The PDK used here is ASAP7 with modified .lib files: the timing, capacitance and power values were changed, while the .lef, .gds and wire RC files are unchanged. All results below are for the modified .lib, and differ from what the original PDK gives.

===== src/rtl/alu_dispatch.sv =====
// alu_dispatch
// Issue-side dispatcher for the ALU. Accepts one operation per start/ready
// handshake, registers operands and sub-op for the execution units, decodes
// the op class into a one-hot unit select and sequences the multi-cycle
// muldiv unit through its valid return. Completion is a one-cycle done_out
// pulse aligned with the cycle in which the selected unit result is valid.
//
// Optional feature macro: ALU_DISPATCH_TIMEOUT_EN
//   defined   : muldiv wait counter and MD_WAIT -> ERR timeout are built in
//   undefined : MD_WAIT waits indefinitely; err_out flags illegal ops only
//
// Ports
//   clk              in   rising-edge clock
//   rst              in   synchronous active-high reset
//   start_in         in   request, accepted only while ready_out = 1
//   op_in            in   opcode [op_wl-1:op_wl-2] class, rest sub-op
//   a_in, b_in       in   operands, sampled on accept
//   ready_out        out  idle, can accept
//   a_out, b_out     out  registered operands to all units
//   func_out         out  registered sub-op to all units
//   active_vec       out  one-hot unit select (arith, logic, shift, muldiv)
//   muldiv_start_out out  one-cycle muldiv launch pulse
//   valid_in_muldiv  in   muldiv result ready
//   done_out         out  one-cycle completion pulse
//   err_out          out  one-cycle error pulse, coincident with done_out
//
// All outputs are registered; they are loaded from the decode of the next
// state so they line up with the state they belong to.

module alu_dispatch #(
    parameter int data_wl    = 16,
    parameter int op_wl      = 8,
    parameter int md_timeout = 64
) (
    input  logic                clk,
    input  logic                rst,
    input  logic                start_in,
    input  logic [op_wl-1:0]    op_in,
    input  logic [data_wl-1:0]  a_in,
    input  logic [data_wl-1:0]  b_in,
    output logic                ready_out,
    output logic [data_wl-1:0]  a_out,
    output logic [data_wl-1:0]  b_out,
    output logic [op_wl-3:0]    func_out,
    output logic [3:0]          active_vec,
    output logic                muldiv_start_out,
    input  logic                valid_in_muldiv,
    output logic                done_out,
    output logic                err_out
);

    // The wait counter needs at least two values to be meaningful.
    if (md_timeout < 2) begin : g_param_check
        $error("alu_dispatch: md_timeout must be at least 2");
    end

    typedef enum logic [2:0] {
        S_IDLE     = 3'd0,
        S_EXEC     = 3'd1,
        S_MD_START = 3'd2,
        S_MD_WAIT  = 3'd3,
        S_MD_DONE  = 3'd4,
        S_ERR      = 3'd5
    } state_t;

    localparam logic [1:0] CLS_MULDIV = 2'b11;

    state_t      state_r;
    state_t      state_s;
    logic [1:0]  cls_r;
    logic [1:0]  cls_s;
    logic        accept_s;
    logic        illegal_s;
    logic [3:0]  active_s;
    logic        done_s;
    logic        err_s;
    logic        md_start_s;
    logic        ready_s;

`ifdef ALU_DISPATCH_TIMEOUT_EN
    localparam int CNT_W = $clog2(md_timeout);
    localparam logic [CNT_W-1:0] CNT_MAX = CNT_W'(md_timeout - 1);

    logic [CNT_W-1:0] cnt_r;
    logic [CNT_W-1:0] cnt_s;
`endif

    // Only four muldiv sub-ops exist: sub-op bits above [1:0] must be zero.
    always_comb begin
        illegal_s = 1'b0;
        if ((op_in[op_wl-1:op_wl-2] == CLS_MULDIV) &&
            (op_in[op_wl-3:2] != {(op_wl-4){1'b0}})) begin
            illegal_s = 1'b1;
        end else begin
            illegal_s = 1'b0;
        end
    end

    // Next-state logic, accept decision and wait-counter update.
    always_comb begin
        state_s  = state_r;
        cls_s    = cls_r;
        accept_s = 1'b0;
`ifdef ALU_DISPATCH_TIMEOUT_EN
        cnt_s    = cnt_r;
`endif
        case (state_r)
            S_IDLE: begin
                if (start_in) begin
                    accept_s = 1'b1;
                    cls_s    = op_in[op_wl-1:op_wl-2];
                    if (illegal_s) begin
                        state_s = S_ERR;
                    end else if (op_in[op_wl-1:op_wl-2] == CLS_MULDIV) begin
                        state_s = S_MD_START;
                    end else begin
                        state_s = S_EXEC;
                    end
                end else begin
                    state_s = S_IDLE;
                end
            end
            S_EXEC: begin
                state_s = S_IDLE;
            end
            S_MD_START: begin
`ifdef ALU_DISPATCH_TIMEOUT_EN
                cnt_s = '0;
`endif
                state_s = S_MD_WAIT;
            end
            S_MD_WAIT: begin
                // A valid arriving on the timeout cycle still completes normally.
                if (valid_in_muldiv) begin
                    state_s = S_MD_DONE;
`ifdef ALU_DISPATCH_TIMEOUT_EN
                end else if (cnt_r == CNT_MAX) begin
                    state_s = S_ERR;
                end else begin
                    cnt_s   = cnt_r + {{(CNT_W-1){1'b0}}, 1'b1};
                    state_s = S_MD_WAIT;
                end
`else
                end else begin
                    state_s = S_MD_WAIT;
                end
`endif
            end
            S_MD_DONE: begin
                state_s = S_IDLE;
            end
            S_ERR: begin
                state_s = S_IDLE;
            end
            default: begin
                state_s = S_IDLE;
            end
        endcase
    end

    // Output decode of the next state, registered below.
    always_comb begin
        active_s   = 4'b0000;
        done_s     = 1'b0;
        err_s      = 1'b0;
        md_start_s = 1'b0;
        ready_s    = 1'b0;
        case (state_s)
            S_IDLE: begin
                ready_s = 1'b1;
            end
            S_EXEC: begin
                active_s = 4'(4'b0001 << cls_s);
                done_s   = 1'b1;
            end
            S_MD_START: begin
                active_s   = 4'b1000;
                md_start_s = 1'b1;
            end
            S_MD_WAIT: begin
                active_s = 4'b1000;
            end
            S_MD_DONE: begin
                active_s = 4'b1000;
                done_s   = 1'b1;
            end
            S_ERR: begin
                done_s = 1'b1;
                err_s  = 1'b1;
            end
            default: begin
                active_s = 4'b0000;
            end
        endcase
    end

    // State, operand and output registers.
    always_ff @(posedge clk) begin
        if (rst) begin
            state_r          <= S_IDLE;
            cls_r            <= 2'b00;
            a_out            <= '0;
            b_out            <= '0;
            func_out         <= '0;
            active_vec       <= 4'b0000;
            muldiv_start_out <= 1'b0;
            done_out         <= 1'b0;
            err_out          <= 1'b0;
            ready_out        <= 1'b1;
        end else begin
            state_r          <= state_s;
            cls_r            <= cls_s;
            active_vec       <= active_s;
            muldiv_start_out <= md_start_s;
            done_out         <= done_s;
            err_out          <= err_s;
            ready_out        <= ready_s;
            if (accept_s) begin
                a_out    <= a_in;
                b_out    <= b_in;
                func_out <= op_in[op_wl-3:0];
            end else begin
                a_out    <= a_out;
                b_out    <= b_out;
                func_out <= func_out;
            end
        end
    end

`ifdef ALU_DISPATCH_TIMEOUT_EN
    // Muldiv wait counter.
    always_ff @(posedge clk) begin
        if (rst) begin
            cnt_r <= '0;
        end else begin
            cnt_r <= cnt_s;
        end
    end
`endif

endmodule


===== config.mk =====
export PLATFORM = asap7
export DESIGN_NAME = alu_dispatch
export DESIGN_NICKNAME = d
export VERILOG_FILES = /design/src/rtl/alu_dispatch.sv
export SDC_FILE = /design/constraint.sdc
export NUM_CORES = 1
export LEC_CHECK = 0
export BUFFER_PORTS_ARGS = -buffer_cell BUFx2_ASAP7_75t_R
export CAP_MARGIN = 20
export CELL_PAD_IN_SITES_DETAIL_PLACEMENT = 1
export CELL_PAD_IN_SITES_GLOBAL_PLACEMENT = 2
export CORE_UTILIZATION = 31
export CORNER = TC
export CTS_BUF_LIST = BUFx8_ASAP7_75t_R
export DETAILED_ROUTE_END_ITERATION = 16
export PLACE_DENSITY_LB_ADDON = 0.1
export SETUP_SLACK_MARGIN = 50.0
export SLEW_MARGIN = 30
export SYNTH_ARGS = -nofsm -noshare
export SYNTH_HDL_FRONTEND = slang
export SYNTH_SLANG_ARGS = --single-unit
export TC_NLDM_LIB_FILES = /design/modified/asap7sc7p5t_AO_RVT_TT_nldm_211120.lib /design/modified/asap7sc7p5t_INVBUF_RVT_TT_nldm_220122.lib /design/modified/asap7sc7p5t_OA_RVT_TT_nldm_211120.lib /design/modified/asap7sc7p5t_SIMPLE_RVT_TT_nldm_211120.lib /design/modified/asap7sc7p5t_SEQ_RVT_TT_nldm_220123.lib

===== constraint.sdc =====
# times in ps, capacitances in fF
create_clock -name clk -period 210 [get_ports clk]
set_input_delay 42 -clock clk [delete_from_list [all_inputs] [get_ports clk]]
set_output_delay 42 -clock clk [all_outputs]
set_load 10 [all_outputs]

===== asap7_excerpts/config.mk =====
# Some lines of asap7/config.mk
# The design's config.mk overrides what is set with ?=.
export DONT_USE_CELLS          = *x1p*_ASAP7* *xp*_ASAP7*
export DONT_USE_CELLS          += SDF* ICG*
export IO_PLACER_H             ?= M4
export IO_PLACER_V             ?= M5
export PLACE_DENSITY ?= 0.60
export MIN_ROUTING_LAYER       ?= M2
export MIN_CLK_ROUTING_LAYER   ?= M4
export MAX_ROUTING_LAYER       ?= M7

===== asap7_excerpts/tech.lef =====
# Some lines of asap7/lef/asap7_tech_1x_201209.lef
LAYER M1
  TYPE ROUTING ;
  DIRECTION VERTICAL ;
  PITCH 0.036 ;
  WIDTH 0.018 ;
END M1
LAYER M2
  TYPE ROUTING ;
  DIRECTION HORIZONTAL ;
  WIDTH 0.018 ;
  PITCH 0.045 0.036 ;
END M2
LAYER M3
  TYPE ROUTING ;
  DIRECTION VERTICAL ;
  PITCH 0.036 ;
  WIDTH 0.018 ;
END M3
LAYER M4
  TYPE ROUTING ;
  DIRECTION HORIZONTAL ;
  PITCH 0.048 ;
  WIDTH 0.024 ;
END M4
LAYER M5
  TYPE ROUTING ;
  DIRECTION VERTICAL ;
  PITCH 0.048 ;
  WIDTH 0.024 ;
END M5
LAYER M6
  TYPE ROUTING ;
  DIRECTION HORIZONTAL ;
  PITCH 0.064 ;
  WIDTH 0.032 ;
END M6
LAYER M7
  TYPE ROUTING ;
  DIRECTION VERTICAL ;
  PITCH 0.064 ;
  WIDTH 0.032 ;
  TYPE ROUTING ;
  DIRECTION VERTICAL ;
END M7
# Some lines of asap7/lef/asap7sc7p5t_28_R_1x_220121a.lef
SITE asap7sc7p5t
  CLASS CORE ;
  SIZE 0.054 BY 0.270 ;
END asap7sc7p5t

===== asap7_excerpts/setRC.tcl =====
# Some lines of asap7/setRC.tcl
# kohm/um and fF/um, for estimates until the routed wires are extracted.
set_layer_rc -layer M2 -resistance 4.62311E-02 -capacitance 1.84542E-01
set_layer_rc -layer M3 -resistance 3.63251E-02 -capacitance 1.53955E-01
set_layer_rc -layer M4 -resistance 2.03083E-02 -capacitance 1.89434E-01
set_layer_rc -layer M5 -resistance 1.93005E-02 -capacitance 1.71593E-01
set_layer_rc -layer M6 -resistance 1.18619E-02 -capacitance 1.76146E-01
set_layer_rc -layer M7 -resistance 1.25311E-02 -capacitance 1.47030E-01
set_wire_rc -signal -resistance 3.23151E-02 -capacitance 1.73323E-01
set_wire_rc -clock -resistance 5.13971E-02 -capacitance 1.44549E-01

===== asap7_excerpts/modified/cells.lib =====
/* Modified .lib (not the original ASAP7 values) */
/* Excerpt of the modified library that the flow read. Cells: for some kinds of gate, the type with
   the most instances after synthesis of the first run. Some cells of the worst setup path after
   synthesis of the first run are included. Some of that path's arcs have their delay table, with
   only the index points near the path's slews and loads. The other tables are samples, cut to their
   first index points. Units and nominal conditions, the same in each file, are given once.
   Everything else is left out. */
/* /design/modified/asap7sc7p5t_AO_RVT_TT_nldm_211120.lib (modified) */
library (asap7sc7p5t_AO_RVT_TT_nldm_211120) {
  delay_model : table_lookup;
  capacitive_load_unit (1,ff);
  leakage_power_unit : "1pW";
  time_unit : "1ps";
  voltage_unit : "1V";
  input_threshold_pct_fall : 50;
  input_threshold_pct_rise : 50;
  nom_voltage : 0.7;
  output_threshold_pct_fall : 50;
  output_threshold_pct_rise : 50;
  slew_lower_threshold_pct_fall : 10;
  slew_lower_threshold_pct_rise : 10;
  slew_upper_threshold_pct_fall : 90;
  slew_upper_threshold_pct_rise : 90;
  lu_table_template (delay_template_7x7_x1) {
    variable_1 : input_net_transition;
    variable_2 : total_output_net_capacitance;
  }
  cell (AO21x1_ASAP7_75t_R) {
    area : 0.08748;
    leakage_power () {
      value : 99.4931;
    }
    pin (Y) {
      direction : output;
      function : "(A1 * A2) + (B)";
      timing () {
        related_pin : "A1";
        timing_sense : positive_unate;
        timing_type : combinational;
        cell_rise (delay_template_7x7_x1) {
          index_1 ("5, 10");
          index_2 ("0.72, 1.44, 2.88");
          values ( \
            "13.4628, 16.1052, 20.9067", \
            "14.3574, 16.9985, 21.7956" \
          );
        }
      }
    }
    pin (A1) {
      direction : input;
      capacitance : 0.67279;
    }
    pin (A2) {
      direction : input;
      capacitance : 0.689724;
    }
    pin (B) {
      direction : input;
      capacitance : 0.690592;
    }
  }
}
/* /design/modified/asap7sc7p5t_INVBUF_RVT_TT_nldm_220122.lib (modified) */
library (asap7sc7p5t_INVBUF_RVT_TT_nldm_211120) {
  lu_table_template (delay_template_7x7_x1) {
    variable_1 : input_net_transition;
    variable_2 : total_output_net_capacitance;
  }
  cell (BUFx6f_ASAP7_75t_R) {
    area : 0.1458;
    leakage_power () {
      value : 306.954;
    }
    pin (Y) {
      direction : output;
      function : "A";
      timing () {
        related_pin : "A";
        timing_sense : positive_unate;
        timing_type : combinational;
        cell_rise (delay_template_7x7_x1) {
          index_1 ("5, 10, 20");
          index_2 ("5.76, 11.52");
          values ( \
            "11.9773, 14.954", \
            "13.1855, 16.1665", \
            "15.4925, 18.4612" \
          );
        }
      }
    }
    pin (A) {
      direction : input;
      capacitance : 1.07055;
    }
  }
  cell (INVx1_ASAP7_75t_R) {
    area : 0.04374;
    leakage_power () {
      value : 70.0876;
    }
    pin (Y) {
      direction : output;
      function : "!A";
      timing () {
        related_pin : "A";
        timing_sense : negative_unate;
        timing_type : combinational;
        cell_rise (delay_template_7x7_x1) {
          index_1 ("5, 10");
          index_2 ("0.72, 1.44");
          values ( \
            "4.97315, 7.0857", \
            "6.26354, 8.36345" \
          );
        }
      }
    }
    pin (A) {
      direction : input;
      capacitance : 0.588932;
    }
  }
}
/* /design/modified/asap7sc7p5t_OA_RVT_TT_nldm_211120.lib (modified) */
library (asap7sc7p5t_OA_RVT_TT_nldm_211120) {
  lu_table_template (delay_template_7x7_x1) {
    variable_1 : input_net_transition;
    variable_2 : total_output_net_capacitance;
  }
  power_lut_template (power_template_7x7_x1) {
    variable_1 : input_transition_time;
    variable_2 : total_output_net_capacitance;
  }
  cell (OA211x2_ASAP7_75t_R) {
    area : 0.11664;
    leakage_power () {
      value : 141.017;
    }
    pin (Y) {
      direction : output;
      function : "(A1 * B * C) + (A2 * B * C)";
      timing () {
        related_pin : "A1";
        timing_sense : positive_unate;
        timing_type : combinational;
        cell_rise (delay_template_7x7_x1) {
          index_1 ("5, 10, 20");
          index_2 ("1.44, 2.88");
          values ( \
            "32.5615, 37.7435", \
            "34.3055, 39.494", \
            "38.1364, 43.3061" \
          );
        }
      }
      internal_power () {
        related_pin : "C";
        when : "(!A1 * A2 * B)";
        rise_power (power_template_7x7_x1) {
          index_1 ("5, 10");
          index_2 ("1.44, 2.88, 5.76");
          values ( \
            "0.197047, 0.20352, 0.211789", \
            "0.194983, 0.201601, 0.210439" \
          );
        }
      }
    }
    pin (A1) {
      direction : input;
      capacitance : 0.575949;
    }
    pin (A2) {
      direction : input;
      capacitance : 0.609951;
    }
    pin (B) {
      direction : input;
      capacitance : 0.464698;
    }
    pin (C) {
      direction : input;
      capacitance : 0.477256;
    }
  }
}
/* /design/modified/asap7sc7p5t_SIMPLE_RVT_TT_nldm_211120.lib (modified) */
library (asap7sc7p5t_SIMPLE_RVT_TT_nldm_211120) {
  lu_table_template (delay_template_7x7_x1) {
    variable_1 : input_net_transition;
    variable_2 : total_output_net_capacitance;
  }
  power_lut_template (power_template_7x7_x1) {
    variable_1 : input_transition_time;
    variable_2 : total_output_net_capacitance;
  }
  cell (AND3x1_ASAP7_75t_R) {
    area : 0.08748;
    leakage_power () {
      value : 101.768;
    }
    pin (Y) {
      direction : output;
      function : "(A * B * C)";
    }
    pin (A) {
      direction : input;
      capacitance : 0.572062;
    }
    pin (B) {
      direction : input;
      capacitance : 0.536425;
    }
    pin (C) {
      direction : input;
      capacitance : 0.535721;
    }
  }
  cell (AND4x1_ASAP7_75t_R) {
    area : 0.10206;
    pin (Y) {
      direction : output;
      function : "(A * B * C * D)";
      timing () {
        related_pin : "A";
        timing_sense : positive_unate;
        timing_type : combinational;
        cell_rise (delay_template_7x7_x1) {
          index_1 ("20, 40");
          index_2 ("0.72, 1.44");
          values ( \
            "28.0576, 31.9015", \
            "32.8713, 36.7736" \
          );
        }
      }
    }
    pin (A) {
      direction : input;
      capacitance : 0.576781;
    }
    pin (B) {
      direction : input;
      capacitance : 0.535945;
    }
    pin (C) {
      direction : input;
      capacitance : 0.532825;
    }
    pin (D) {
      direction : input;
      capacitance : 0.550746;
    }
  }
  cell (AND5x2_ASAP7_75t_R) {
    area : 0.2916;
    pin (Y) {
      direction : output;
      function : "(A * B * C * D * E)";
      timing () {
        related_pin : "B";
        timing_sense : positive_unate;
        timing_type : combinational;
        cell_rise (delay_template_7x7_x1) {
          index_1 ("5, 10");
          index_2 ("5.76, 11.52");
          values ( \
            "41.7093, 53.9147", \
            "42.9013, 55.1061" \
          );
        }
      }
    }
    pin (A) {
      direction : input;
      capacitance : 0.967493;
    }
    pin (B) {
      direction : input;
      capacitance : 0.920502;
    }
    pin (C) {
      direction : input;
      capacitance : 0.948483;
    }
    pin (D) {
      direction : input;
      capacitance : 0.919189;
    }
    pin (E) {
      direction : input;
      capacitance : 0.906886;
    }
  }
  cell (NAND2x1_ASAP7_75t_R) {
    area : 0.08748;
    leakage_power () {
      value : 140.503;
    }
    pin (Y) {
      direction : output;
      function : "(!A) + (!B)";
      timing () {
        related_pin : "A";
        timing_sense : negative_unate;
        timing_type : combinational;
        cell_rise (delay_template_7x7_x1) {
          index_1 ("5, 10");
          index_2 ("0.72, 1.44, 2.88");
          values ( \
            "10.7922, 13.875, 19.8877", \
            "12.5762, 15.7602, 21.7528" \
          );
        }
      }
    }
    pin (A) {
      direction : input;
      capacitance : 1.17832;
    }
    pin (B) {
      direction : input;
      capacitance : 1.17849;
    }
  }
  cell (NOR2x1_ASAP7_75t_R) {
    area : 0.08748;
    leakage_power () {
      value : 93.5516;
    }
    pin (Y) {
      direction : output;
      function : "(!A * !B)";
      timing () {
        related_pin : "A";
        timing_sense : negative_unate;
        timing_type : combinational;
        cell_rise (delay_template_7x7_x1) {
          index_1 ("5, 10, 20");
          index_2 ("0.72, 1.44, 2.88");
          values ( \
            "6.64724, 8.65669, 12.6153", \
            "7.72415, 9.74946, 13.7287", \
            "9.43397, 11.6876, 15.6882" \
          );
        }
      }
    }
    pin (A) {
      direction : input;
      capacitance : 1.04141;
    }
    pin (B) {
      direction : input;
      capacitance : 1.05787;
    }
  }
  cell (OR2x2_ASAP7_75t_R) {
    area : 0.08748;
    leakage_power () {
      value : 204.253;
    }
    pin (Y) {
      direction : output;
      function : "(A) + (B)";
      internal_power () {
        related_pin : "B";
        rise_power (power_template_7x7_x1) {
          index_1 ("5, 10");
          index_2 ("1.44, 2.88, 5.76");
          values ( \
            "0.280796, 0.295115, 0.308473", \
            "0.274415, 0.288625, 0.302518" \
          );
        }
      }
    }
    pin (A) {
      direction : input;
      capacitance : 0.653665;
    }
    pin (B) {
      direction : input;
      capacitance : 0.671786;
    }
  }
  cell (OR2x6_ASAP7_75t_R) {
    area : 0.17496;
    pin (Y) {
      direction : output;
      function : "(A) + (B)";
      timing () {
        related_pin : "A";
        timing_sense : positive_unate;
        timing_type : combinational;
        cell_rise (delay_template_7x7_x1) {
          index_1 ("10, 20, 40");
          index_2 ("2.88, 5.76");
          values ( \
            "25.4513, 28.7238", \
            "29.7563, 32.9995", \
            "37.3525, 40.6278" \
          );
        }
      }
    }
    pin (A) {
      direction : input;
      capacitance : 1.31162;
    }
    pin (B) {
      direction : input;
      capacitance : 1.29377;
    }
  }
}
/* /design/modified/asap7sc7p5t_SEQ_RVT_TT_nldm_220123.lib (modified) */
library (asap7sc7p5t_SEQ_RVT_TT_nldm_220123) {
  lu_table_template (delay_template_7x7) {
    variable_1 : input_net_transition;
    variable_2 : total_output_net_capacitance;
  }
  power_lut_template (passive_power_template_7x1) {
    variable_1 : input_transition_time;
  }
  cell (DFFHQNx1_ASAP7_75t_R) {
    area : 0.2916;
    leakage_power () {
      value : 190.682;
    }
    pin (QN) {
      direction : output;
      function : "IQN";
      timing () {
        related_pin : "CLK";
        timing_sense : non_unate;
        timing_type : rising_edge;
        cell_rise (delay_template_7x7) {
          index_1 ("5, 10");
          index_2 ("0.72, 1.44, 2.88");
          values ( \
            "33.7576, 37.2661, 42.9803", \
            "35.0001, 38.5126, 44.228" \
          );
        }
      }
    }
    pin (CLK) {
      direction : input;
      capacitance : 0.583925;
      internal_power () {
        when : "(!D * !QN)";
        fall_power (passive_power_template_7x1) {
          index_1 ("5, 10");
          values ( \
            "0.642697, 0.638854" \
          );
        }
      }
    }
    pin (D) {
      direction : input;
      capacitance : 0.687351;
    }
    ff (IQN,IQNN) {
      clocked_on : "CLK";
      next_state : "!D";
    }
  }
}

The following results are with the modified .lib, not the original.
# [The excerpt's cells in the synthesized netlist of the first run]
[synth_cells_by_type] cell_type="INVx1" count=51 total_area_um2=2.231
[synth_cells_by_type] cell_type="DFFHQNx1" count=49 total_area_um2=14.288
[synth_cells_by_type] cell_type="OA211x2" count=39 total_area_um2=4.549
[synth_cells_by_type] cell_type="OR2x2" count=38 total_area_um2=3.324
[synth_cells_by_type] cell_type="BUFx6f" count=6 total_area_um2=0.875
[synth_cells_by_type] cell_type="AO21x1" count=5 total_area_um2=0.437
[synth_cells_by_type] cell_type="AND3x1" count=4 total_area_um2=0.350
[synth_cells_by_type] cell_type="NAND2x1" count=3 total_area_um2=0.262
[synth_cells_by_type] cell_type="AND4x1" count=2 total_area_um2=0.204
[synth_cells_by_type] cell_type="NOR2x1" count=2 total_area_um2=0.175
[synth_cells_by_type] cell_type="AND5x2" count=1 total_area_um2=0.292
[synth_cells_by_type] cell_type="OR2x6" count=1 total_area_um2=0.175
[synth_cells_by_type] cell_type="other types (6)" count=14 total_area_um2=1.152
[synth_cells_by_type] cell_type="total" count=215 total_area_um2=28.314

# [Worst setup path after synthesis of the first run, arc by arc]
# Ideal clock, no wire load.
[synth_path_start] kind="register to register" launch_clock_arrival_ps=0.0
[synth_arcs] cell_type="DFFHQNx1" arc="CLK->QN" edges="rise->rise" input_slew_ps=0.0 load_cap_fF=2.41 cell_delay_ps=39.9
[synth_arcs] cell_type="AND4x1" arc="A->Y" edges="rise->rise" input_slew_ps=23.8 load_cap_fF=1.07 cell_delay_ps=30.9
[synth_arcs] cell_type="BUFx6f" arc="A->Y" edges="rise->rise" input_slew_ps=16.5 load_cap_fF=6.11 cell_delay_ps=14.9
[synth_arcs] cell_type="BUFx6f" arc="A->Y" edges="rise->rise" input_slew_ps=9.4 load_cap_fF=6.49 cell_delay_ps=13.4
[synth_arcs] cell_type="AND5x2" arc="B->Y" edges="rise->rise" input_slew_ps=9.7 load_cap_fF=2.68 cell_delay_ps=36.3
[synth_arcs] cell_type="OR2x6" arc="A->Y" edges="rise->rise" input_slew_ps=20.7 load_cap_fF=0.69 cell_delay_ps=27.5
[synth_path_end] t_arrival_ps=162.8 required_ps=195.8 path_slack_ps=32.9

The following results are with the modified .lib, not the original.
==> results of run 1 <==
[flip-flops by register name, indices dropped and copies added, names as in the netlist]
signal,count
ready_out,1
func_out,6
a_out,16
active_vec,4
state_r,3
b_out,16
done_out,1
err_out,1
muldiv_start_out,1
[per-layer routing]
metal  vias up  routed length, um
M5           0                 44
M3         111                286
M2        1067                258
M4          53                 60
M6           0                  0
M7           -                  0
M1         872                  -
[worst max-delay path by stage]
stage                from            end  slack, ps  cells after the start
6_report       state_r[2]      a_out[14]         28                      4
5_1_grt        state_r[1]    func_out[1]         26                      5
4_1_cts        state_r[1]    func_out[2]         30                      5
3_5_place_dp     start_in  active_vec[3]         20                      5
3_3_place_gp     start_in       a_out[9]         21                      5
2_1_floorplan  state_r[2]  active_vec[3]         33                      5
[per-stage QoR]
step | std cells | total power, W | cell area [um^2] | hold WS [ps]
after floorplan | 215 | 0.000540 | 28.4 | 46.1
after global placement | 367 | 0.000594 | 36.1 | 56.0
after detailed placement | 367 | 0.000594 | 36.1 | 55.9
after CTS | 382 | 0.000845 | 38.4 | 25.2
after global routing | 384 | 0.000863 | 38.6 | 25.3
final | 384 | 0.000841 | 38.6 | 24.8
[synth_stat cells]
cell type and number:
BUFx2 4, AND3x1 4, AND4x1 2, AND5x2 1, INVx1 51, INVx2 2
AND2x2 3, OR4x1 1, OR2x2 38, OA211x2 39, OR4x2 1, BUFx3 3
BUFx6f 6, AO21x1 5, NAND2x1 3, NOR2x1 2, OR2x6 1, DFFHQNx1 49
[area by class of cell]
type / count / area (um^2)
Inverter: 53 / 2.36
Clock inverter: 3 / 0.190
Clock buffer: 5 / 0.875
Tap cell: 70 / 2.04
Timing Repair Buffer: 104 / 8.62
Fill cell: 608 / 51.2
Sequential cell: 49 / 14.3
Multi-Input combinational cell: 100 / 10.2
[where the power goes]
part	internal, W	total, W	switching [W]	leakage, nW
Sequential	0.000339	0.000345	0.00000552	9.17
Clock	0.000137	0.000240	0.000103	1.14
Combinational	0.000128	0.000255	0.000128	21.0
[cell families after synthesis]
logic type	after synthesis	synth area share, %
buf+inv	66	13.3
simple gates	56	18.6
flops	49	50.5
compound gates	44	17.6
[what timing repair did]
item | 4_1_cts | 5_1_grt
setup buffers | 5 | 2
cloned | 2 | 0
resized for setup | 10 | 1
hold buffers | 0 | 0
pin swaps | 13 | 15
endpoints found under the setup margin | 43 | 48
==> results.yml, run 1 <==
critical_path:
  crit_buf_inv: 1
  path_cells: "AND4x1 > BUFx10 > OR2x2 > OA211x2"
  path_max_fanout: 25
  ff2ff_setup_slack_ps: 28
  slowest_delay_ps: 43
  cp_top_family: "simple AND/OR/NAND/NOR gates"
  crit_required_ps: 235
  crit_path_end_kind: "flip-flop"
  path_class: "reg -> reg"
  critPathLaunchType: "flip-flop"
  reg2reg_to: "a_out[14]"
  r2r_cells: 4
  slowest_stage: "DFFHQNx1"
  r2r_start: "state_r[2]"
  arrival_ps: 207
min_path:
  min_path_cells: 2
  holdPathEnd: "active_vec[1]"
  hp-start: "op_in[6]"
  min_path_type: "in -> reg"
timing:
  max_slew_margin_pct: 82.4
  final_hold_viol_count: 0
  clock-skew-final_ps: 1.83
  layout_setup_ws_ps: 28.0
  finalSetupViolations: 0
  final_max_slew_viol_count: 0
  grt_setup_unrepaired: "yes"
  timing.setup.tns_ps: 0
  fin_crit_sh_pct: 86.7
  max_freq_mhz: 5500
  tightest_slew_ps: 56.3
  period_minus_slack_ps: 182
cts:
  clockBufferDepth: 2
  cts_tree: "built"
  cts.clk_slew.worst_paths_ps: 15
  cts-root-buf: "BUFx8"
  cts_buffers: 5
  clk_latency_ps: 34
  ctsHtreeMaxLevel: 2
  clock_sinks: 49
synthesis:
  netlist_area_um2: 28.3
  yosysTopAreaCell: "DFFHQNx1"
  ys_top_cells_by_area: "DFFHQNx1, OA211x2, OR2x2, INVx1, BUFx6f"
  syn_nets: 259
  ys_ff_latch: 49
  ys_warn_count: 1
  avgSynthCellArea_um2: 0.132
  synth_seq_area_share_pct: 50.5
  yosysTopAreaCellShare_pct: 50.5
  syn_inst: 215
  yosysUniqueCellTypes: 18
die:
  die_y_um: 11.6
  io_pins: 90
  fp.coreArea_um2: 89.8
  dieArea_um2: 134
  start_util_pct: 31.5
  die_w_um: 11.6
  rows: 35
route:
  vias: 2103
  wl_per_cell_um: 1.69
  dr.pass1.iters: 3
  drt-total-wl_um: 649
  drc: 0
  avgViaCountPerCell: 5.48
  drt_iter0_drc: 40
  drtAntennaViolNets: 0
layout:
  final_common_cell: "BUFx2"
  layout_common_cells: "BUFx2, INVx1, DFFHQNx1"
  area.growth.synth_to_final_pct: 36.4
  drive_gt1_share_pct: 62.7
  antennaDiodeCount: 0
  fin_util_pct: 43.0
  final_nets: 357
grt:
  grt_usage_pct: 6.10
  grt_max_degree: 26
  grt_pass1_wl_um: 1040
  use_m4_pct: 3.15
  grt-ovfl-total: 0
  busiest_layer: "M2"
  grt_pass1_vias: 2221
  grtUsagem3_pct: 11.7
  use_m2_pct: 12.5
power_and_ir_drop:
  leakage_nw: 31.3
  peakVddDrop_mv: 5.03
  p_per_area_mw_per_mm2: 21800
flow_run:
  drv_cap: 0
place:
  io_buffers: 89
  place_worst_setup_slack_ps: 19.6
  detailed_place_hpwl_um: 470
  gp_congestion: 0.504
outcome:
  status: "completed"
Note: power is estimated with default switching activity, not from simulation.
==> run 2: changes to the inputs <==
--- a/config.mk
+++ b/config.mk
@@ -5,11 +5,12 @@
 export SDC_FILE = /design/constraint.sdc
 export NUM_CORES = 1
 export LEC_CHECK = 0
+export ABC_AREA = 1
 export BUFFER_PORTS_ARGS = -buffer_cell BUFx2_ASAP7_75t_R
 export CAP_MARGIN = 20
 export CELL_PAD_IN_SITES_DETAIL_PLACEMENT = 1
 export CELL_PAD_IN_SITES_GLOBAL_PLACEMENT = 2
-export CORE_UTILIZATION = 31
+export CORE_UTILIZATION = 32
 export CORNER = TC
 export CTS_BUF_LIST = BUFx8_ASAP7_75t_R
 export DETAILED_ROUTE_END_ITERATION = 16
The following results are with the modified .lib, not the original.
==> run 2 against run 1 <==
  * First-iteration DRC count decreased by 13%
  * Count of clock-buffer cells in the layout unchanged
  * Worst setup slack improved by 28 ps
  * Sequential power increased by 5.8%
  * Clock power increased by 3%
  * Synthesized cell count increased by 7.0%
  * Largest cell class unchanged
  * Largest power group unchanged
==> results.yml, run 2 <==
outcome:
  status: "completed"
grt:
  grt_max_degree: 16
  grt_pass1_vias: 2248
  grt_usage_pct: 5.45
  grt_pass1_wl_um: 964
  grt-ovfl-total: 0
timing:
  final_max_slew_viol_count: 0
  grt_setup_unrepaired: "yes"
  tightest_slew_ps: 51.1
  final_hold_viol_count: 0
  hold-worst-slack_ps: 23.3
  max_freq_mhz: 6500
  finalSetupViolations: 0
  max_slew_margin_pct: 84.0
  period_minus_slack_ps: 154
  timing.setup.tns_ps: 0
  clock-skew-final_ps: 1.67
  fin_crit_sh_pct: 73.3
route:
  drc: 0
  drtAntennaViolNets: 0
  wl_per_cell_um: 1.45
  dr.pass1.iters: 2
  drt_iter0_drc: 35
  vias: 2130
  drt-total-wl_um: 578
  avgViaCountPerCell: 5.33
critical_path:
  crit_buf_inv: 3
  slowest_delay_ps: 39
  ff2ff_setup_slack_ps: 56
  r2r_start: "state_r[1]"
  critical_path_depth: 7
  setup.worst_path.end: "a_out[8]"
  cp_top_family: "buffers and inverters"
  crit_path_end_kind: "flip-flop"
  path_max_fanout: 12
  critPathLaunchType: "flip-flop"
  slowest_stage: "DFFHQNx1"
  timing.critical_path.mode_cell: "BUFx6f"
  path_class: "reg -> reg"
  crit_required_ps: 235
  reg2reg_to: "a_out[8]"
  arrival_ps: 179
  r2r_cells: 7
  crit_start: "state_r[1]"
  path_cells: "INVx1 > NOR2x1 > NAND2x2 > BUFx6f > BUFx6f > OAI21x1 > AOI21x1"
power_and_ir_drop:
  peakVddDrop_mv: 6.93
  p_per_area_mw_per_mm2: 20800
  p_comb_share_pct: 28.3
  finalPower_w: 0.000855
  switching_share_pct: 31.8
  leakage_nw: 28.7
  power_switching_w: 0.000272
  seq_power_share_pct: 42.7
  pwr-share-clk_pct: 29.0
  p_int_w: 0.000583
cts:
  clockBufferDepth: 2
  post_cts_resized: 0
  clk_latency_ps: 34
  clock_sinks: 50
  cts.clk_slew.worst_paths_ps: 14
  cts_buffers: 5
  ctsHtreeMaxLevel: 2
  cts_tree: "built"
  cts-root-buf: "BUFx8"
synthesis:
  yosysTopAreaCellShare_pct: 47.6
  netlist_area_um2: 30.6
  syn_nets: 274
  ys_top_cells_by_area: "DFFHQNx1, OAI21x1, AOI21x1, INVx1, NOR2x1"
  ys_warn_count: 1
  async_flop_share_pct: 0
  ys_ff_latch: 50
  syn_inst: 230
  yosysTopAreaCell: "DFFHQNx1"
  netlist_top_cells_count: "INVx1, DFFHQNx1, OAI21x1"
  avgSynthCellArea_um2: 0.133
  yosysUniqueCellTypes: 17
  synth_seq_area_share_pct: 47.6
  post-synth-top-count-cell: "INVx1"
  synthFlopType: "DFFHQNx1"
layout:
  final_nets: 373
  area.growth.synth_to_final_pct: 34.1
  top_regs: "a_out x16, b_out x16, func_out x6"
  layout_common_cells: "BUFx2, INVx1, DFFHQNx1"
  antennaDiodeCount: 0
  final_common_cell: "BUFx2"
  fillers: 620
  design_area_um2: 41.0
  drive_gt1_share_pct: 37.6
die:
  die_y_um: 11.8
  die_w_um: 11.8
  dieArea_um2: 139
  fp.coreArea_um2: 91.9
  rows: 35
  start_util_pct: 33.3
  io_pins: 90
flow_run:
  drv_cap: 0
min_path:
  min_path_type: "in -> reg"
place:
  detailed_place_hpwl_um: 484
  gp_congestion: 0.515
  io_buffers: 89
  dpl_cell_area_um2: 39.5
[run 2: cell types whose count changed after synthesis, sizes merged, moves of 5 or more]
| cell | change |
|---|---|
| OAI21 | +40 |
| AOI21 | +39 |
| OA211 | -39 |
| OR2 | -39 |
| NOR2 | +10 |
| AND2 | +5 |
[run 2: logic make-up (layout without fill, tap and decap cells)]
| group | after synthesis | count (layout) | synth area share, % |
|---|---|---|---|
| AOI/OAI and AO/OA | 82 | 82 | 31.0 |
| buffers and inverters | 69 | 169 | 11.9 |
| DFF | 50 | 50 | 47.6 |
| and+or+nand+nor | 29 | 29 | 9.48 |
[run 2: through the flow]
| stage | utilization, % | std cells | worst slack [ps] |
|---|---|---|---|
| finish | 44.7 | 400 | 56.1 |
| global route | 44.7 | 400 | 49.3 |
| CTS | 44.5 | 398 | 52.7 |
| detailed placement | 43.0 | 388 | 24.1 |
| global placement | 43.0 | 388 | 25.7 |
| floorplan | - | 230 | 49.8 |
[run 2: power groups by stage]
stage / sequential [W] / clock [W] / combinational, W
2_1_floorplan: 0.000373 / 0 / 0.000167
3_3_place_gp: 0.000375 / 0 / 0.000239
3_5_place_dp: 0.000375 / 0 / 0.000240
4_1_cts: 0.000366 / 0.000253 / 0.000243
5_1_grt: 0.000366 / 0.000262 / 0.000250
6_report: 0.000365 / 0.000248 / 0.000242
[run 2: worst min-delay path by stage]
stage | startpoint | endpoint | depth (start not counted)
detailed placement | b_out[1] | b_out[1] | 1
CTS | rst | state_r[1] | 2
global route | rst | state_r[1] | 2
floorplan | a_out[0] | a_out[0] | 1
global placement | b_out[14] | b_out[14] | 1
finish | rst | state_r[1] | 2
[run 2: cell type report]
class                   count  area, um^2  area share (%)
repair buffers            105        8.47            20.6
clock buffers               5       0.875            2.13
clock inverters             3       0.233           0.568
flip-flops and latches     50        14.6            35.5
inverters                  56        2.46            6.00
well taps                  70        2.04            4.97
multi-input cells         111        12.4            30.2
[run 2: metal layers]
metal	GRT usage, %	part of all wire, %	up-vias	wire length, um
M2	10.5	36	1053	209
M7	0	0	-	0
M4	3.42	12	51	72
M6	0	0	0	0
M1	-	-	908	-
M5	3.21	9.0	0	52
M3	9.92	42	118	244
[run 2: repair_timing]
| item | in CTS | in global routing |
|---|---|---|
| hold buffers | 0 | 0 |
| gates cloned | 0 | 0 |
| setup buffers | 2 | 2 |
| pin swaps | 1 | 7 |
| endpoints found under the setup margin | 43 | 39 |
==> run 3: changes to the inputs <==
--- a/config.mk
+++ b/config.mk
@@ -5,12 +5,12 @@
 export SDC_FILE = /design/constraint.sdc
 export NUM_CORES = 1
 export LEC_CHECK = 0
-export ABC_AREA = 1
+export ABC_AREA = 0
 export BUFFER_PORTS_ARGS = -buffer_cell BUFx2_ASAP7_75t_R
 export CAP_MARGIN = 20
 export CELL_PAD_IN_SITES_DETAIL_PLACEMENT = 1
 export CELL_PAD_IN_SITES_GLOBAL_PLACEMENT = 2
-export CORE_UTILIZATION = 32
+export CORE_UTILIZATION = 28
 export CORNER = TC
 export CTS_BUF_LIST = BUFx8_ASAP7_75t_R
 export DETAILED_ROUTE_END_ITERATION = 16
==> constraint.sdc (replaced) <==
# times in ps, capacitances in fF
create_clock -name clk -period 130 [get_ports clk]
set_input_delay 26 -clock clk [delete_from_list [all_inputs] [get_ports clk]]
set_output_delay 26 -clock clk [all_outputs]
set_load 10 [all_outputs]
The following results are with the modified .lib, not the original.
==> run 3 against run 2 <==
  * The run now ends with setup timing unresolved
  * Die area grew 4.7%
  * Critical path type unchanged
  * Sequential share of layout area shrank 3.4 points
  * Flip-flop and latch count down 1
  * Highest routed layer unchanged
  * Critical endpoint is now a_out[9]
==> results.yml, run 3 (same netlist as run 1, synthesis figures left out) <==
outcome:
  status: "finished, violations left"
  violations: "setup timing"
cts:
  cts-root-buf: "BUFx8"
  cts_tree: "built"
  ctsHtreeMaxLevel: 2
  cts_buffers: 5
  cts.clk_slew.worst_paths_ps: 14
  clk_latency_ps: 34
  cts_hold_buf: 0
  clockBufferDepth: 2
  clock_sinks: 49
grt:
  grt_max_degree: 24
  grt_pass1_vias: 2303
  grt_usage_pct: 5.90
  grt-ovfl-total: 0
  grt_pass1_wl_um: 1100
die:
  dieArea_um2: 145
  die_y_um: 12.1
  start_util_pct: 29.2
  die_w_um: 12.1
  fp.coreArea_um2: 97.1
  io_pins: 90
  rows: 36
place:
  io_buffers: 89
  dpl_cell_area_um2: 38.9
  detailed_place_hpwl_um: 503
  gp_congestion: 0.512
critical_path:
  r2r_cells: 4
  crit_required_ps: 159
  crit_buf_inv: 2
  reg2reg_to: "a_out[9]"
  r2r_start: "state_r[1]"
  critPathLaunchType: "flip-flop"
  path_cells: "INVx2 > OR4x2 > BUFx6f > OA211x2"
  slowest_stage: "OR4x2"
  path_max_fanout: 21
  ff2ff_setup_slack_ps: -49
  arrival_ps: 208
  crit_path_end_kind: "flip-flop"
  cp_top_family: "simple AND/OR/NAND/NOR gates"
  path_class: "reg -> reg"
  slowest_delay_ps: 59
route:
  dr.pass1.iters: 2
  route.m4.wl_um: 46
  avgViaCountPerCell: 5.47
  wl_per_cell_um: 1.76
  vias: 2179
  drc: 0
  dr_wl_m3_um: 320
  drt-total-wl_um: 700
  drtAntennaViolNets: 0
  drt_iter0_drc: 17
  m2_length_um: 287
timing:
  hold-worst-slack_ps: 18.9
  fin_crit_sh_pct: 138
  max_freq_mhz: 5580
  final_hold_viol_count: 0
  clock-skew-final_ps: 2.00
  finalSetupViolations: 49
  tightest_slew_ps: 25.0
  max_slew_margin_pct: 92.2
  final_max_slew_viol_count: 0
  grt_setup_unrepaired: "yes"
  timing.setup.tns_ps: -2135
  layout_setup_ws_ps: -49.1
  period_minus_slack_ps: 179
layout:
  final_nets: 369
  final_common_cell: "BUFx6f"
  design_area_um2: 44.4
  top_regs: "a_out x16, b_out x16, func_out x6"
  area.growth.synth_to_final_pct: 56.9
  layout_common_cells: "BUFx6f, DFFHQNx1, BUFx2"
  fin_util_pct: 45.8
  antennaDiodeCount: 0
  drive_gt1_share_pct: 77.6
power_and_ir_drop:
  p_per_area_mw_per_mm2: 32900
  peakVddDrop_mv: 9.22
  leakage_nw: 43.0
flow_run:
  drv_cap: 0
min_path:
  hp-start: "valid_in_muldiv"
  min_path_type: "in -> reg"
  holdPathEnd: "state_r[1]"
  min_path_cells: 3
## run 3: changes by cell type in the layout (fill, tap and decap cells not counted), sizes merged, moves of 2 or more
| cell | delta |
|---|---|
| NOR2 | -10 |
| AND2 | -5 |
| NOR3 | -3 |
| BUF | +11 |
| OA211 | +39 |
| AND3 | +3 |
| OR4 | +2 |
| INV | -3 |
| AO21 | +2 |
| OR2 | +39 |
| AOI21 | -39 |
| OAI21 | -40 |
## run 3: how the worst max path moves through the flow
stage | depth (start not counted) | to | slack (ps) | startpoint
2_1_floorplan | 5 | active_vec[3] | -47 | state_r[2]
3_5_place_dp | 4 | a_out[13] | -47 | state_r[2]
3_3_place_gp | 4 | a_out[13] | -47 | state_r[2]
5_1_grt | 4 | a_out[4] | -54 | state_r[1]
4_1_cts | 4 | a_out[9] | -48 | state_r[1]
6_report | 4 | a_out[9] | -49 | state_r[1]
## run 3: area by class of cell
class / count / area (um^2)
sequential: 49 / 14.3
timing repair buffer: 116 / 13.1
clock buffer: 5 / 0.875
clock inverter: 3 / 0.131
inverter: 53 / 3.57
tap: 72 / 2.10
multi-input combinational: 100 / 10.3
fill: 632 / 52.7
## run 3: report_power, final
part	internal, W	switching (W)	total [W]
Clock	0.000218	0.000160	0.000378
Sequential	0.000549	0.0000219	0.000571
Combinational	0.000296	0.000216	0.000512
Total	0.00106	0.000398	0.00146
## run 3: worst register-to-register path: stages (launching register included)
cell,delay [ps]
DFFHQNx1,41
INVx2,7
OR4x2,59
BUFx6f,21
OA211x2,46
## run 3: repair_timing
action | 4_1_cts | 5_1_grt
gates resized for setup | 148 | 5
setup buffers | 2 | 1
gates cloned | 1 | 2
pin swaps | 8 | 2
endpoints found under the setup margin | 95 | 95
## run 3: per-layer routing
metal  part of all wire [%]  track usage, %
M2                       41            12.6
M5                      6.3            2.72
M6                        0               0
M4                      6.6            2.28
M7                        0               0
M3                       46            11.3
## run 3: metrics by stage
step | instances | setup slack (ps) | power (W)
after floorplan | 215 | -46.9 | 0.000893
after global placement | 384 | -46.6 | 0.000994
after detailed placement | 384 | -47.4 | 0.000994
after CTS | 395 | -47.9 | 0.00146
after global routing | 398 | -54.2 | 0.00150
final | 398 | -49.1 | 0.00146
